File: src/rtl/mem_arb_pkg.sv
// rtl/mem_arb_pkg.sv - state encoding, requester ids and latency limits for mem_arbiter
package mem_arb_pkg;

  localparam logic [1:0] ST_IDLE  = 2'd0;
  localparam logic [1:0] ST_ISSUE = 2'd1;
  localparam logic [1:0] ST_WAIT  = 2'd2;
  localparam logic [1:0] ST_RESP  = 2'd3;

  localparam logic ID_CPU = 1'b0;
  localparam logic ID_DBG = 1'b1;

  localparam int LAT_MIN = 1;
  localparam int LAT_MAX = 15;
  localparam int CNT_W   = 4;

  // Clamp the latency parameter into the counter's legal range.
  function automatic logic [CNT_W-1:0] lat_to_cnt(input int lat);
    if (lat < LAT_MIN) return CNT_W'(LAT_MIN);
    if (lat > LAT_MAX) return CNT_W'(LAT_MAX);
    return CNT_W'(lat);
  endfunction

endpackage

File: src/rtl/rr_arb2.sv
// rtl/rr_arb2.sv - two-way winner pick with last-grant pointer
// MEM_ARB_CPU_PRIORITY_EN: cpu wins every tie instead of alternating.
module rr_arb2
  import mem_arb_pkg::*;
(
  input  logic clk,
  input  logic reset,
  input  logic req_cpu,
  input  logic req_dbg,
  input  logic take,
  output logic any_req,
  output logic win_id
);

  logic last_q, last_d;

  always_comb begin
    any_req = req_cpu | req_dbg;
    if (req_cpu && req_dbg) begin
`ifdef MEM_ARB_CPU_PRIORITY_EN
      win_id = ID_CPU;
`else
      win_id = (last_q == ID_CPU) ? ID_DBG : ID_CPU;
`endif
    end else begin
      win_id = req_cpu ? ID_CPU : ID_DBG;
    end
    last_d = (take && any_req) ? win_id : last_q;
  end

  // Pointer resets to dbg so the first tie after reset goes to cpu.
  always_ff @(posedge clk or posedge reset) begin
    if (reset) last_q <= ID_DBG;
    else       last_q <= last_d;
  end

endmodule

File: src/rtl/mem_arbiter.sv
// rtl/mem_arbiter.sv - cpu/dbg arbiter in front of a single-port fixed-latency memory
// MEM_ARB_CPU_PRIORITY_EN selects fixed cpu priority in rr_arb2.
module mem_arbiter
  import mem_arb_pkg::*;
#(
  parameter int AW  = 32,
  parameter int DW  = 32,
  parameter int LAT = 1
) (
  input  logic          clk,
  input  logic          reset,
  input  logic          cpu_req,
  input  logic          cpu_we,
  input  logic [AW-1:0] cpu_addr,
  input  logic [DW-1:0] cpu_wdata,
  output logic [DW-1:0] cpu_rdata,
  output logic          cpu_ready,
  input  logic          dbg_req,
  input  logic          dbg_we,
  input  logic [AW-1:0] dbg_addr,
  input  logic [DW-1:0] dbg_wdata,
  output logic [DW-1:0] dbg_rdata,
  output logic          dbg_ready,
  output logic          mem_en,
  output logic          mem_we,
  output logic [AW-1:0] mem_addr,
  output logic [DW-1:0] mem_wdata,
  input  logic [DW-1:0] mem_rdata,
  output logic          gnt_id
);

  localparam logic [CNT_W-1:0] LAT_CNT = lat_to_cnt(LAT);

  logic [1:0]       state_q, state_d;
  logic [CNT_W-1:0] cnt_q, cnt_d;
  logic             id_q, id_d;
  logic             we_q, we_d;
  logic [AW-1:0]    addr_q, addr_d;
  logic [DW-1:0]    wdata_q, wdata_d;
  logic [DW-1:0]    cpu_rdata_q, cpu_rdata_d;
  logic [DW-1:0]    dbg_rdata_q, dbg_rdata_d;
  logic             any_req, win_id, take;

  assign take = (state_q == ST_IDLE);

  rr_arb2 u_arb (
    .clk     (clk),
    .reset   (reset),
    .req_cpu (cpu_req),
    .req_dbg (dbg_req),
    .take    (take),
    .any_req (any_req),
    .win_id  (win_id)
  );

  always_comb begin
    state_d     = state_q;
    cnt_d       = cnt_q;
    id_d        = id_q;
    we_d        = we_q;
    addr_d      = addr_q;
    wdata_d     = wdata_q;
    cpu_rdata_d = cpu_rdata_q;
    dbg_rdata_d = dbg_rdata_q;
    case (state_q)
      ST_IDLE: begin
        if (any_req) begin
          state_d = ST_ISSUE;
          id_d    = win_id;
          we_d    = (win_id == ID_DBG) ? dbg_we    : cpu_we;
          addr_d  = (win_id == ID_DBG) ? dbg_addr  : cpu_addr;
          wdata_d = (win_id == ID_DBG) ? dbg_wdata : cpu_wdata;
        end
      end
      ST_ISSUE: begin
        cnt_d   = LAT_CNT;
        state_d = ST_WAIT;
      end
      ST_WAIT: begin
        cnt_d = cnt_q - CNT_W'(1);
        // Last wait cycle is exactly LAT cycles after mem_en: read data is valid now.
        if (cnt_q <= CNT_W'(1)) begin
          state_d = ST_RESP;
          if (!we_q) begin
            if (id_q == ID_DBG) dbg_rdata_d = mem_rdata;
            else                cpu_rdata_d = mem_rdata;
          end
        end
      end
      ST_RESP: state_d = ST_IDLE;
      default: state_d = ST_IDLE;
    endcase
  end

  always_ff @(posedge clk or posedge reset) begin
    if (reset) begin
      state_q     <= ST_IDLE;
      cnt_q       <= '0;
      id_q        <= ID_CPU;
      we_q        <= 1'b0;
      addr_q      <= '0;
      wdata_q     <= '0;
      cpu_rdata_q <= '0;
      dbg_rdata_q <= '0;
    end else begin
      state_q     <= state_d;
      cnt_q       <= cnt_d;
      id_q        <= id_d;
      we_q        <= we_d;
      addr_q      <= addr_d;
      wdata_q     <= wdata_d;
      cpu_rdata_q <= cpu_rdata_d;
      dbg_rdata_q <= dbg_rdata_d;
    end
  end

  assign mem_en    = (state_q == ST_ISSUE);
  assign mem_we    = (state_q == ST_ISSUE) && we_q;
  assign mem_addr  = addr_q;
  assign mem_wdata = wdata_q;
  assign gnt_id    = id_q;
  assign cpu_ready = (state_q == ST_RESP) && (id_q == ID_CPU);
  assign dbg_ready = (state_q == ST_RESP) && (id_q == ID_DBG);
  assign cpu_rdata = cpu_rdata_q;
  assign dbg_rdata = dbg_rdata_q;

endmodule

File: config.mk
export PLATFORM = asap7
export DESIGN_NAME = mem_arbiter
export DESIGN_NICKNAME = d
export VERILOG_FILES = /design/src/rtl/mem_arb_pkg.sv /design/src/rtl/rr_arb2.sv /design/src/rtl/mem_arbiter.sv
export SDC_FILE = /design/constraint.sdc
export NUM_CORES = 1
export LEC_CHECK = 0
export BUFFER_PORTS_ARGS = -buffer_cell BUFx2_ASAP7_75t_R
export CAP_MARGIN = 5
export CORE_ASPECT_RATIO = 0.7
export CORE_MARGIN = 2.5
export CORE_UTILIZATION = 25
export CORNER = TC
export DETAILED_ROUTE_END_ITERATION = 12
export GPL_TIMING_DRIVEN = 0
export HOLD_SLACK_MARGIN = 2.0
export PLACE_DENSITY = 0.55
export REMOVE_ABC_BUFFERS = 1
export SETUP_SLACK_MARGIN = 30.0
export SLEW_MARGIN = 20
export SYNTH_ARGS = -nofsm -noshare
export SYNTH_HDL_FRONTEND = slang
export SYNTH_SLANG_ARGS = --single-unit
export TNS_END_PERCENT = 1
File: constraint.sdc
# times in ps, capacitances in fF
create_clock -name clk -period 560 [get_ports clk]
set_input_delay 56 -clock clk [delete_from_list [all_inputs] [get_ports clk]]
set_output_delay 56 -clock clk [all_outputs]
set_load 1 [all_outputs]
==> results, run 1 <==
- The slowest stage of the critical path is the DFFASRHQNx1_ASAP7_75t_R cell.
- The area growth from synthesis to layout is 40.5%.
- The tree is rooted in a BUFx8_ASAP7_75t_R.
- The total design power is 0.00179 W.
- The horizontal extent of the die is 29.0 microns.
- The top cell types in the final layout, fill and taps aside, are 335 x BUFx2_ASAP7_75t_R, 137 x INVx1_ASAP7_75t_R, 137 x DFFASRHQNx1_ASAP7_75t_R, 137 x TIEHIx1_ASAP7_75t_R, 130 x OA21x2_ASAP7_75t_R.
- Of all nets on the critical path, the largest fanout is 12.
- The transition time of the tightest slew-check pin is roughly 230 ps.
- Setup violations remaining at the end of the flow were counted as 0.
- In this run, synthesis produced a sequential element count of 137.
- The class of the worst hold path is in -> reg.
- Dividing the detail-routed via count by the number of cells gives 6.19.
- Input and output buffers added on the ports amount to 298.
- The data required time at the worst endpoint is 617 ps.
- The post-route antenna net violation count is 0.
- For this run, the post-layout net count is 1,316.
- The synthesized area per cell is around 0.15 sq um.
- TritonCTS built the clock tree.
- After detailed routing, the wire length on M2 is 1.22 mm.
- Of the available clock period, the critical path in the final layout requires 0.672.
- The number of pins with negative max-slew slack in the final report is 0.
- The first detailed-routing pass ran for 4 iterations.
- The number of instances in the synthesized netlist is roughly 690.
- The clock slew at the register clock pins of the worst setup and hold paths is 13 ps.
- The die covers approximately 630 sq um.
- The area of the core is slightly below 400 sq um.
- The effective utilization at floorplan is 0.256.
- For this run, the number of Yosys warnings is 1.
- The sum of M3 wire segment lengths after detailed routing is 1.15 mm.
- The maximum vdd drop is 0.00325 V.
- In the final layout, the share of cells above drive strength 1 is 0.512.
- Among the stages of the critical path, the cell type that occurs most often is BUFx6f_ASAP7_75t_R.
- The analysis attributes to cell leakage a power of between 100 and 150 nW.
- The kind of start point of the critical path is a flop.
- The total global routing overflow is 0.
- For this design, the sink count on the clock tree is 137.
- The residual DRC count is 0.
- At the end of routability-driven placement, the weighted congestion stood at 0.540.
- The power density over the cells is 12,600 mW/mm^2.
- The detailed router placed 7,955 vias in this run.
- The worst setup path is captured at a flop.
- The minimum hold slack is 17.8 ps.
- The worst path arrival time is 433 ps.
- Setup repair after global routing left no endpoint under its margin.
- The signal on the critical path passes through NAND3x1 > OR5x1 > BUFx6f > BUFx6f > BUFx6f > BUFx6f > NAND2x1 > OA21x2.
- The number of gates resized after CTS was 0.
- The synthesized netlist contains 24 unique library cells.
- The number of rows created at floorplan is 61.
- The floorplan die height is 21.8 microns.
- The largest net degree at the start of global routing is 70.
- The clock buffer count from CTS is 17.
- The number of global-route vias before repair came to roughly 7,500.
- Across every metal layer, demand over resource in global routing totals 0.0599.
- The max capacitance violation total is 0.
- Measured against its own limit, the worst slew margin works out to 0.279.
- After detailed routing, the average wire length per cell comes to around 2.5 microns.
- The maximum count of clock buffers along a single path is 2.
- On the final layout, the worst clock skew is 5.90 ps.
- The wire length after detailed routing is 3.18 mm.
- Buffers added to address setup during post-CTS repair amount to 0.
- Summed over all nets, the half-perimeter wirelength after detailed placement is approximately 2.6 mm.
- 0 antenna diodes ended up in the layout.
- Timing would allow up to about 2.7 GHz.
- The worst path in the final design needs a cycle of 376 ps, including I/O delays and setup.
- The finished cells cover 142 sq um.
- The total M4 wirelength after detailed routing is approximately 640 microns.
- The share of the Yosys chip area taken by registers is 0.515.
- The clock reaches the later pin of the worst-skew pair after around 80 ps.
- The worst setup path is of the reg -> reg kind.
- The number of levels in the clock H-tree is 4.
- Leaving out fill and tap cells, the most frequent cell in the layout is BUFx2_ASAP7_75t_R.
- In this design, the stage delay of the slowest critical-path cell is 97 ps.
- The final number of hold-violating endpoints is 0.
- The global-route wire length before repair is around 4.6 mm.
- The final-layout setup total negative slack is 0 ps.
- Summing every instance area after synthesis gives 101 sq um.
- In this run the cell area measured after placement is 132 sq um.
- The flow ran to the end, and the final reports show no timing, DRC or antenna violations.
- The I/O pin count is 299.
- The count of routing violations after the opening detailed-route iteration is roughly 220.
==> metrics by stage <==
stage,instances,setup WS [ps],utilization
floorplan,770,-17.3,-
global placement,1190,-221,0.322
detailed placement,1219,163,0.335
CTS,1285,183,0.359
global route,1285,171,0.359
finish,1285,184,0.359
==> sequential cells by signal (all words and copies together), names as in the netlist <==
register      flops
state_q           2
we_q              1
mem_addr         32
dbg_rdata        32
gnt_id            1
mem_wdata        32
u_arb.last_q      1
cpu_rdata        32
cnt_q             4
==> critical path, delay by kind of cell, from the launching register on <==
kind	cells	cell delay, ps
simple gates	3	114
buf+inv	4	111
flops	1	97
compound gates	1	23
==> area by class of cell <==
type,instances,area (sq um)
Timing Repair Buffer,361,29.6
Fill cell,1909,252
Clock buffer,24,6.28
Multi-Input combinational cell,357,37.4
Sequential cell,137,51.9
Inverter,139,6.14
Tap cell,122,3.56
Tie cell,137,5.99
Clock inverter,8,0.729
==> cell usage after synthesis <==
library cell / count / share of area
BUFx6f_ASAP7_75t_R: 2 / 0.0029
INVx2_ASAP7_75t_R: 1 / 0.00058
AO221x1_ASAP7_75t_R: 65 / 0.094
AO21x1_ASAP7_75t_R: 6 / 0.0052
OAI21x1_ASAP7_75t_R: 1 / 0.0012
NAND2x1_ASAP7_75t_R: 67 / 0.058
BUFx12f_ASAP7_75t_R: 6 / 0.016
TIEHIx1_ASAP7_75t_R: 1 / 0.00043
XNOR2x2_ASAP7_75t_R: 1 / 0.0016
NAND3x1_ASAP7_75t_R: 1 / 0.0016
BUFx3_ASAP7_75t_R: 2 / 0.0017
OR3x1_ASAP7_75t_R: 3 / 0.0026
AOI21x1_ASAP7_75t_R: 2 / 0.0023
INVx1_ASAP7_75t_R: 138 / 0.060
AND2x2_ASAP7_75t_R: 69 / 0.060
AO32x1_ASAP7_75t_R: 2 / 0.0023
AND3x1_ASAP7_75t_R: 4 / 0.0035
OA21x2_ASAP7_75t_R: 130 / 0.13
DFFASRHQNx1_ASAP7_75t_R: 137 / 0.52
XOR2x2_ASAP7_75t_R: 1 / 0.0016
OR5x1_ASAP7_75t_R: 2 / 0.0023
BUFx4f_ASAP7_75t_R: 6 / 0.0069
BUFx2_ASAP7_75t_R: 35 / 0.025
AND4x1_ASAP7_75t_R: 3 / 0.0030
==> timing repair <==
action	4_1_cts	5_1_grt
endpoints found under the setup margin	0	0
hold buffers	34	0
hold endpoints to repair	77	0
==> report_power, final <==
group / leakage [nW] / internal (W) / switching, W
Sequential: 25.2 / 0.000526 / 0.0000875
Combinational: 67.0 / 0.000446 / 0.000348
Clock: 10.6 / 0.000240 / 0.000137
==> per-layer routing <==
layer / vias up / GRT usage / share of wire
M7: - / 0 / 0
M6: 0 / 0 / 0
M5: 0 / 0.0223 / 0.053
M4: 130 / 0.0622 / 0.20
M3: 561 / 0.0904 / 0.36
M2: 4236 / 0.127 / 0.38
M1: 3028 / - / -
==> cells by family after synthesis <==
logic type,Yosys count,share of synthesized area
AO/OA/AOI/OAI,206,0.237
XOR/XNOR,2,0.00318
buffers and inverters,190,0.113
flip-flops,137,0.515
other,1,0.000434
AND/OR/NAND/NOR,149,0.131
==> final timing paths <==
path,cells after the start,slack [ps],from,to
max,8,184,state_q[0],cpu_rdata[17]
min in group asynchronous,4,21,reset,dbg_rdata[23]
max in group asynchronous,6,391,reset,u_arb.last_q
max reg2reg,8,184,state_q[0],cpu_rdata[17]
min reg2reg,1,60,u_arb.last_q,u_arb.last_q
min,3,18,dbg_wdata[25],mem_wdata[25]
No activity file was read; power rests on OpenSTA's default activity.
==> run 2, diff against run 1 <==
--- a/config.mk
+++ b/config.mk
@@ -5,6 +5,7 @@
 export SDC_FILE = /design/constraint.sdc
 export NUM_CORES = 1
 export LEC_CHECK = 0
+export ABC_AREA = 1
 export BUFFER_PORTS_ARGS = -buffer_cell BUFx2_ASAP7_75t_R
 export CAP_MARGIN = 5
 export CORE_ASPECT_RATIO = 0.7
@@ -14,7 +15,7 @@
 export DETAILED_ROUTE_END_ITERATION = 12
 export GPL_TIMING_DRIVEN = 0
 export HOLD_SLACK_MARGIN = 2.0
-export PLACE_DENSITY = 0.55
+export PLACE_DENSITY = 0.54
 export REMOVE_ABC_BUFFERS = 1
 export SETUP_SLACK_MARGIN = 30.0
 export SLEW_MARGIN = 20
==> constraint.sdc (replaced) <==
# times in ps, capacitances in fF
create_clock -name clk -period 317 [get_ports clk]
set_input_delay 31.7 -clock clk [delete_from_list [all_inputs] [get_ports clk]]
set_output_delay 31.7 -clock clk [all_outputs]
set_load 1 [all_outputs]
==> run 2 against run 1 <==
The run now ends with negative setup slack unresolved. Clock skew is 0.41 ps higher. Combinational power grew to 2.8 times the previous value. Area after synthesis is 16% higher. Fmax is 19% higher. First-iteration DRC count is 15% lower. Clock power is 85% higher. Wire length is 21% higher. Sequential cell count stayed put. Largest power group unchanged. Design area is 37% higher. Cell count is 41% higher. Global-route usage is 0.46 points higher.
==> results, run 2 <==
- Run status: finished with violations (was complete, no violations).
- The checks that failed: negative setup slack.
- The total number of vias is 10,417 (was 7,955).
- The area of the core came to 460 sq um (was 394 sq um).
- The number of rows created at floorplan is 66 (was 61).
- The most common cell after layout, fill and taps aside is BUFx2_ASAP7_75t_R (unchanged).
- The final design area excluding fillers came to 193 sq um (was 142 sq um).
- The pre-CTS setup slack is -95.7 ps (was 163 ps).
- The time the final worst path needs with I/O delays and setup is 317 ps (was 376 ps).
- The maximum vdd drop is 0.00595 V (was 0.00325 V).
- Top cell types by occurrence after synthesis: 197 x OAI21x1_ASAP7_75t_R, 137 x DFFASRHQNx1_ASAP7_75t_R, 135 x INVx1_ASAP7_75t_R, 135 x NAND2x1_ASAP7_75t_R, 70 x NOR2x1_ASAP7_75t_R (was 138 x INVx1_ASAP7_75t_R, 137 x DFFASRHQNx1_ASAP7_75t_R, 130 x OA21x2_ASAP7_75t_R).
- The maximum fanout encountered on the critical timing path is 33 (was 12).
- The final routed wire length divided by cell count came to 2.13 microns (was 2.48 microns).
- The routed length on M2 is 1.31 mm (was 1.22 mm).
- The number of iterations in the first detailed-routing pass is 4 (unchanged).
- The number of levels in the clock H-tree is 4 (unchanged).
- The maximum clock rate came to 3.15 GHz (was 2.66 GHz).
- The CTS tree is built (unchanged).
- The post-synthesis instance area came to 117 sq um (was 101 sq um).
- The leakage power is 148 nW (was 103 nW).
- The class of the worst hold path is in -> reg (unchanged).
- The total of warnings raised by yosys came to 1 (unchanged).
- The final standard cell count with taps included and fillers excluded is 1,814 (was 1,285).
- The placed wire-length estimate is 2.81 mm (was 2.56 mm).
- The I/O pin count came to 299 (unchanged).
- The sum of M3 wire segment lengths after detailed routing is 1.82 mm (was 1.15 mm).
- The proportion of netlist area held by the largest area contributor was 0.444 (was 0.515).
- The power density over the cells is 20,300 mW/mm^2 (was 12,600 mW/mm^2).
- The floorplan die height is 23.1 microns (was 21.8 microns).
- The global-route wire length before repair is 5.71 mm (was 4.63 mm).
- Most used cells in the layout excluding fill and tap cells: 627 x BUFx2_ASAP7_75t_R, 197 x OAI21x1_ASAP7_75t_R, 137 x DFFASRHQNx1_ASAP7_75t_R, 137 x TIEHIx1_ASAP7_75t_R, 133 x INVx1_ASAP7_75t_R (was 335 x BUFx2_ASAP7_75t_R, 137 x INVx1_ASAP7_75t_R, 137 x DFFASRHQNx1_ASAP7_75t_R, 137 x TIEHIx1_ASAP7_75t_R, 130 x OA21x2_ASAP7_75t_R).
- The final number of hold-violating endpoints is 0 (unchanged).
- The post-route antenna net violation count is 0 (unchanged).
- The cell with the largest stage delay on the worst path is DFFASRHQNx1_ASAP7_75t_R (unchanged).
- The uppermost metal layer occupied by signal nets is M5 (unchanged).
- The cell area reported after detailed placement is 153 sq um (was 132 sq um).
- Cells traversed along the worst timing path: AO21x2 > INVx8 > BUFx24 > OAI21x1 > OAI21x1 (was NAND3x1 > OR5x1 > BUFx6f > BUFx6f > BUFx6f > BUFx6f > NAND2x1 > OA21x2).
- The number of inserted diodes is 0 (unchanged).
- The total global routing overflow is 0 (unchanged).
- The total die area is 713 sq um (was 632 sq um).
- The kind of critical path is reg -> reg (unchanged).
- The post-route clock period utilization is 1.00 (was 0.672).
- The clock buffer count from CTS is 17 (unchanged).
- The worst clock skew came to 6.31 ps (was 5.90 ps).
- Setup repair after global routing missed its margin: true (was false).
- The area growth from synthesis to layout is 65.4% (was 40.5%).
- The max capacitance violation total is 0 (unchanged).
- The number of instances in the synthesized netlist is 820 (was 685).
- The synthesized area per cell is 0.143 sq um (was 0.147 sq um).
- The count of cell types in the netlist is 20 (was 24).
- The final weighted congestion of routability-driven global placement is 0.525 (was 0.540).
- The effective utilization at floorplan was 0.254 (was 0.256).
- The total M4 wirelength after detailed routing came to 430 microns (was 643 microns).
- The worst slew margin relative to its limit is 0.682 (was 0.279).
- The count of routing violations after the opening detailed-route iteration was 186 (was 218).
- The wire length after detailed routing is 3.86 mm (was 3.18 mm).
- The count of nets after finishing is 1,801 (was 1,316).
- The horizontal extent of the die is 30.9 microns (was 29.0 microns).
- The setup slack after layout was -0.218 ps (was 184 ps).
- The library cell occupying the most area in the post-synthesis netlist is DFFASRHQNx1_ASAP7_75t_R (unchanged).
- The cell count after placement is 1,406 (was 1,219).
- The clock latency of the later-clocked register in the worst-skew pair came to 80 ps (was 78 ps).
- The longest individual stage delay on the worst path is 69 ps (was 97 ps).
- The global router's overall resource usage is 0.0646 (was 0.0599).
- The number of pins with negative max-slew slack in the final report is 0 (unchanged).
- Ranking of synthesized cells by area: DFFASRHQNx1_ASAP7_75t_R 44%, OAI21x1_ASAP7_75t_R 20%, NAND2x1_ASAP7_75t_R 10% (was DFFASRHQNx1_ASAP7_75t_R 52%, OA21x2_ASAP7_75t_R 13%, AO221x1_ASAP7_75t_R 9.4%).
- The worst path arrival time is 375 ps (was 433 ps).
- The kind of start point of the critical path is a flop (unchanged).
- The clock slew at the register clock pins of the worst setup and hold paths is 13 ps (about the same).
- The number of global-route vias before repair is 9,873 (was 7,500).
- The detail-routed via count per cell is 5.74 (was 6.19).
- The residual DRC count is 0 (unchanged).
- The data required time at the worst endpoint is 375 ps (was 617 ps).
- The number of endpoints failing setup at the final stage is 1 (was 0).
- The clock sink total came to 137 (unchanged).
- The most used standard cell by instance count after synthesis is OAI21x1_ASAP7_75t_R (was INVx1_ASAP7_75t_R).
- The clock root buffer is BUFx8_ASAP7_75t_R (unchanged).
- The share of synthesized registers carrying an async set or reset is 1.00 (unchanged).
- The number of buffers added on ports is 298 (unchanged).
- The post-synthesis sequential area ratio is 0.444 (was 0.515).
- The maximum count of clock buffers along a single path came to 2 (unchanged).
- The most numerous cell on the critical path was OAI21x1_ASAP7_75t_R (was BUFx6f_ASAP7_75t_R).
- The category of the worst setup path capture point is a flop (unchanged).
- The layout cell share with drive strength beyond 1 is 0.478 (was 0.512).
- The largest net degree at the start of global routing is 44 (was 70).
- The register bit count reported by yosys is 137 (unchanged).
- The most common flop cell mapped by yosys is DFFASRHQNx1_ASAP7_75t_R (unchanged).
- The transition time of the tightest slew-check pin is 102 ps (was 231 ps).
## run 2: cell count changes in the layout (fill, tap and decap cells not counted), sizes merged, moves of 3 or more
cell,previous run,this run
OA21,130,0
NOR2,0,70
AO221,65,0
NAND3,1,66
NAND2,67,136
BUF,385,742
OAI21,1,197
AND2,69,0
AND4,3,0
## run 2: metrics by stage
step	TNS [ps]	hold WS, ps	power, W	util
floorplan	-82472	39.4	0.00228	-
global placement	-136865	57.5	0.00270	0.313
detailed placement	-4473	42.9	0.00293	0.333
CTS	0	-29.7	0.00385	0.406
global route	-13.7	3.43	0.00410	0.421
finish	-0.218	7.20	0.00393	0.421
## run 2: per-layer routing
layer / vias up / global-route usage
M7: - / 0
M6: 0 / 0
M5: 0 / 0.0323
M4: 230 / 0.0374
M3: 628 / 0.125
M2: 5521 / 0.123
M1: 4038 / -
## run 2: final cells by class
| class | instances | area (sq um) |
|---|---|---|
| Multi-Input combinational cell | 485 | 55.2 |
| Timing Repair Buffer | 718 | 61.6 |
| Fill cell | 2238 | 267 |
| Tap cell | 166 | 4.84 |
| Clock buffer | 24 | 6.58 |
| Inverter | 139 | 6.60 |
| Tie cell | 137 | 5.99 |
| Sequential cell | 137 | 51.9 |
| Clock inverter | 8 | 0.656 |
## run 2: cells by family (layout without fill, tap and decap cells)
kind of cell           after synthesis  count (layout)  synth area share
other                                1             137          0.000374
buffers and inverters              197             889             0.101
DFF                                137             137             0.444
AOI/OAI and AO/OA                  204             204             0.202
and+or+nand+nor                    281             281             0.252
## run 2: worst max-delay path: cells and delay by family, from the launching register on
| family | cells | cell delay [ps] |
|---|---|---|
| AO/OA/AOI/OAI | 3 | 93 |
| buffers and inverters | 2 | 80 |
| flip-flops | 1 | 69 |
## run 2: timing repair
action | in CTS | in global routing
endpoints found under the setup margin | 122 | 99
endpoints found under the hold margin | 205 | 17
pin swaps | 2 | 32
hold buffers | 295 | 34
gates cloned | 1 | 2
setup buffers | 26 | 18
gates resized for setup | 28 | 35
## run 2: final timing paths
| path | depth (start not counted) | end | slack [ps] | startpoint |
|---|---|---|---|---|
| worst max-delay path | 5 | mem_wdata[27] | -0.2 | u_arb.last_q |
| worst min-delay path | 5 | mem_addr[26] | 7 | cpu_addr[26] |
| worst max register to register | 5 | mem_wdata[27] | -0.2 | u_arb.last_q |
| worst min register to register | 1 | u_arb.last_q | 63 | u_arb.last_q |
| max in group asynchronous | 6 | u_arb.last_q | 173 | reset |
| min in group asynchronous | 5 | cpu_rdata[11] | 16 | reset |
## run 2: report_power, final
part	switching, W	internal (W)	leakage, nW
registers	0.0000814	0.000899	23.8
clock network	0.000253	0.000446	11.0
logic	0.00126	0.000992	113
==> run 3, diff against run 2 <==
--- a/config.mk
+++ b/config.mk
@@ -15,7 +15,7 @@
 export DETAILED_ROUTE_END_ITERATION = 12
 export GPL_TIMING_DRIVEN = 0
 export HOLD_SLACK_MARGIN = 2.0
-export PLACE_DENSITY = 0.54
+export PLACE_DENSITY = 0.53
 export REMOVE_ABC_BUFFERS = 1
 export SETUP_SLACK_MARGIN = 30.0
 export SLEW_MARGIN = 20
==> constraint.sdc (replaced) <==
# times in ps, capacitances in fF
create_clock -name clk -period 385 [get_ports clk]
set_input_delay 38.5 -clock clk [delete_from_list [all_inputs] [get_ports clk]]
set_output_delay 38.5 -clock clk [all_outputs]
set_load 1 [all_outputs]
==> run 3 against run 2 <==
The flow now finishes without violations. Via count decreased by 0.92%. Global-route usage down 0.24 points. Worst setup slack gained 33 ps. Clock-buffer cell count up 4. Clock skew rose by 0.37 ps. Sequential share of layout area is 1.0 points higher. Wire length decreased by 3.0%. Sequential cell count did not move. Register-to-register slack better by 33 ps. Cell count shrank 2.0%. Critical path depth increased by 4.
==> results, run 3 (same netlist as run 2, synthesis figures left out) <==
- The area of combinational cells with multiple inputs is 53.2 sq um (was 55.2 sq um).
- The count of routing violations after the opening detailed-route iteration is 151 (was 186).
- The family of cells with the greatest summed delay on the critical path is buffers and inverters (was compound AO/OA/AOI/OAI gates).
- The total die area is 713 sq um (unchanged).
- The global routing usage on M3 is 0.118 (was 0.125).
- The M2 track demand over resource came to 0.124 (was 0.123).
- The longest individual stage delay on the worst path is 73 ps (was 69 ps).
- The detail-routed via count per cell came to 5.81 (was 5.74).
- The maximum count of clock buffers along a single path is 2 (unchanged).
- The largest net degree at the start of global routing is 44 (unchanged).
- The kind of start point of the critical path is a flop (unchanged).
- The worst path arrival time was 411 ps (was 375 ps).
- The worst slew margin relative to its limit is 0.586 (was 0.682).
- The most numerous cell on the critical path is BUFx16f_ASAP7_75t_R (was OAI21x1_ASAP7_75t_R).
- The effective utilization at floorplan is 0.254 (unchanged).
- The global router's overall resource usage is 0.0621 (was 0.0646).
- The data required time at the worst endpoint is 443 ps (was 375 ps).
- The total M4 wirelength after detailed routing is 358 microns (was 430 microns).
- The filler cell count in the final layout is 2,295 (was 2,238).
- The number of endpoints failing setup at the final stage is 0 (was 1).
- The routed length on M2 was 1.35 mm (was 1.31 mm).
- The total global routing overflow is 0 (unchanged).
- The maximum vdd drop was 0.00421 V (was 0.00595 V).
- The cell count after placement is 1,404 (was 1,406).
- The M4 usage is 0.0337 (was 0.0374).
- The number of pins with negative max-slew slack in the final report is 0 (unchanged).
- The final weighted congestion of routability-driven global placement is 0.517 (was 0.525).
- The wire length after detailed routing is 3.74 mm (was 3.86 mm).
- The number of rows created at floorplan is 66 (unchanged).
- The sequential cell area in the final layout is 51.9 sq um (unchanged).
- The category of the worst setup path capture point is a flop (unchanged).
- The max capacitance violation total is 0 (unchanged).
- The horizontal extent of the die was 30.9 microns (unchanged).
- The area growth from synthesis to layout came to 59.4% (was 65.4%).
- The critical path buffer and inverter count is 5 (was 2).
- The startpoint of the most critical hold path is mem_rdata[10] (was cpu_addr[26]).
- The post-route antenna net violation count is 0 (unchanged).
- Most used cells in the layout excluding fill and tap cells: 632 x BUFx2_ASAP7_75t_R, 197 x OAI21x1_ASAP7_75t_R, 137 x DFFASRHQNx1_ASAP7_75t_R, 137 x TIEHIx1_ASAP7_75t_R, 135 x NAND2x1_ASAP7_75t_R (was 627 x BUFx2_ASAP7_75t_R, 197 x OAI21x1_ASAP7_75t_R, 137 x DFFASRHQNx1_ASAP7_75t_R, 137 x TIEHIx1_ASAP7_75t_R, 133 x INVx1_ASAP7_75t_R).
- The post-route clock period utilization came to 0.916 (was 1.00).
- The final standard cell count with taps included and fillers excluded was 1,777 (was 1,814).
- The clock sink total is 137 (unchanged).
- The routing layer with the top usage in global route is M2 (was M3).
- The final routed wire length divided by cell count is 2.11 microns (was 2.13 microns).
- The register-to-register setup slack is 32 ps (was -0.2 ps).
- The final design area excluding fillers came to 186 sq um (was 193 sq um).
- The final core utilization came to 0.405 (was 0.421).
- Setup repair after global routing missed its margin: true (unchanged).
- The number of inserted diodes was 0 (unchanged).
- The final number of hold-violating endpoints is 0 (unchanged).
- The residual DRC count is 0 (unchanged).
- The number of buffers added on ports came to 298 (unchanged).
- The total number of vias was 10,321 (was 10,417).
- The area of the core is 460 sq um (unchanged).
- The number of levels in the clock H-tree is 4 (unchanged).
- The most common cell after layout, fill and taps aside is BUFx2_ASAP7_75t_R (unchanged).
- The CTS tree is built (unchanged).
- The I/O pin count is 299 (unchanged).
- The reg-to-reg critical path endpoint is cpu_rdata[11] (was mem_wdata[27]).
- The power density over the cells is 16,600 mW/mm^2 (was 20,300 mW/mm^2).
- The sum of M3 wire segment lengths after detailed routing came to 1.73 mm (was 1.82 mm).
- The number of iterations in the first detailed-routing pass is 2 (was 4).
- The clock slew at the register clock pins of the worst setup and hold paths is 12 ps (was 13 ps).
- The leakage power was 137 nW (was 148 nW).
- The clock latency of the later-clocked register in the worst-skew pair is 80 ps (about the same).
- The class of the worst hold path is in -> reg (unchanged).
- The cell area reported after detailed placement is 153 sq um (about the same).
- The source of the worst register-to-register timing path is state_q[1] (was u_arb.last_q).
- The time the final worst path needs with I/O delays and setup is 353 ps (was 317 ps).
- The layout cell share with drive strength beyond 1 is 0.449 (was 0.478).
- The terminating pin of the worst hold path was cpu_rdata[10] (was mem_addr[26]).
- Run status: complete, no violations (was finished with violations).
- The transition time of the tightest slew-check pin came to 133 ps (was 102 ps).
- The number of global-route vias before repair is 9,648 (was 9,873).
- The cell with the largest stage delay on the worst path is DFFASRHQNx1_ASAP7_75t_R (unchanged).
- The count of nets after finishing is 1,767 (was 1,801).
- The global-route wire length before repair is 5.53 mm (was 5.71 mm).
- The worst reg-to-reg path cell count came to 9 (was 5).
- The floorplan die height is 23.1 microns (unchanged).
- The maximum clock rate is 2.84 GHz (was 3.15 GHz).
- Cells traversed along the worst timing path: BUFx3 > BUFx3 > NOR3x1 > NAND2x2 > BUFx16f > BUFx16f > BUFx16f > OAI21x1 > NAND2x1 (was AO21x2 > INVx8 > BUFx24 > OAI21x1 > OAI21x1).
- The kind of critical path is reg -> reg (unchanged).
- The worst hold path depth is 4 (was 5).
- The worst clock skew is 6.69 ps (was 6.31 ps).
- The clock buffer count from CTS is 17 (unchanged).
- The maximum fanout encountered on the critical timing path is 19 (was 33).
- The placed wire-length estimate is 2.77 mm (was 2.81 mm).
- The clock root buffer is BUFx8_ASAP7_75t_R (unchanged).
[run 3: changes by cell type in the layout (fill, tap and decap cells not counted), moves of 6 or more]
cell	previous run	this run
BUFx12f_ASAP7_75t_R	16	5
BUFx3_ASAP7_75t_R	41	11
BUFx6f_ASAP7_75t_R	19	25
NAND2x1_ASAP7_75t_R	114	135
NAND2x2_ASAP7_75t_R	22	1
[run 3: routing by layer]
metal  part of all wire  up-vias
M5                0.080        0
M6                    0        0
M2                 0.36     5559
M7                    0        -
M3                 0.46      560
M1                    -     3973
M4                0.096      229
[run 3: report_power, final]
| group | switching, W | total [W] | internal, W |
|---|---|---|---|
| logic | 0.000980 | 0.00173 | 0.000751 |
| clock network | 0.000191 | 0.000557 | 0.000366 |
| registers | 0.0000700 | 0.000811 | 0.000740 |
[run 3: final cells by class]
cell class | count | share of cell area
multi-input combinational | 485 | 0.285
clock buffer | 28 | 0.0368
tap | 166 | 0.0260
tie | 137 | 0.0321
timing repair buffer | 684 | 0.306
sequential | 137 | 0.279
inverter | 139 | 0.0345
clock inverter | 1 | 0.000391
[run 3: how the worst max path moves through the flow]
stage                             from            end  slack, ps  cells past startpoint
after global placement    u_arb.last_q           we_q       -795                      4
after detailed placement    state_q[0]    mem_addr[1]        -11                     10
final                       state_q[1]  cpu_rdata[11]         32                      9
after floorplan             state_q[0]    mem_addr[0]       -494                      5
after global routing        state_q[1]  cpu_rdata[18]         22                      9
after CTS                   state_q[1]   dbg_rdata[1]         26                     11
[run 3: what timing repair did]
action,CTS,global route
hold buffers,289,42
setup buffers,3,8
gates cloned,0,2
gates resized for setup,16,0
setup endpoints to repair,64,62
hold endpoints to repair,147,34
pin swaps,5,0
[run 3: worst register-to-register path: cells and delay by family (launching register included)]
kind	cells	stage delay, ps
buf+inv	5	152
simple gates	3	78
flops	1	73
compound gates	1	27
[run 3: metrics by stage]
step                TNS, ps  setup slack (ps)  hold WS, ps  power (W)
global placement    -121557              -795         63.9    0.00231
global route              0              22.2         2.88    0.00324
floorplan            -64928              -494         46.2    0.00189
finish                    0              32.4         6.70    0.00310
CTS                       0              25.6        -22.0    0.00309
detailed placement    -72.1             -10.6         52.5    0.00240
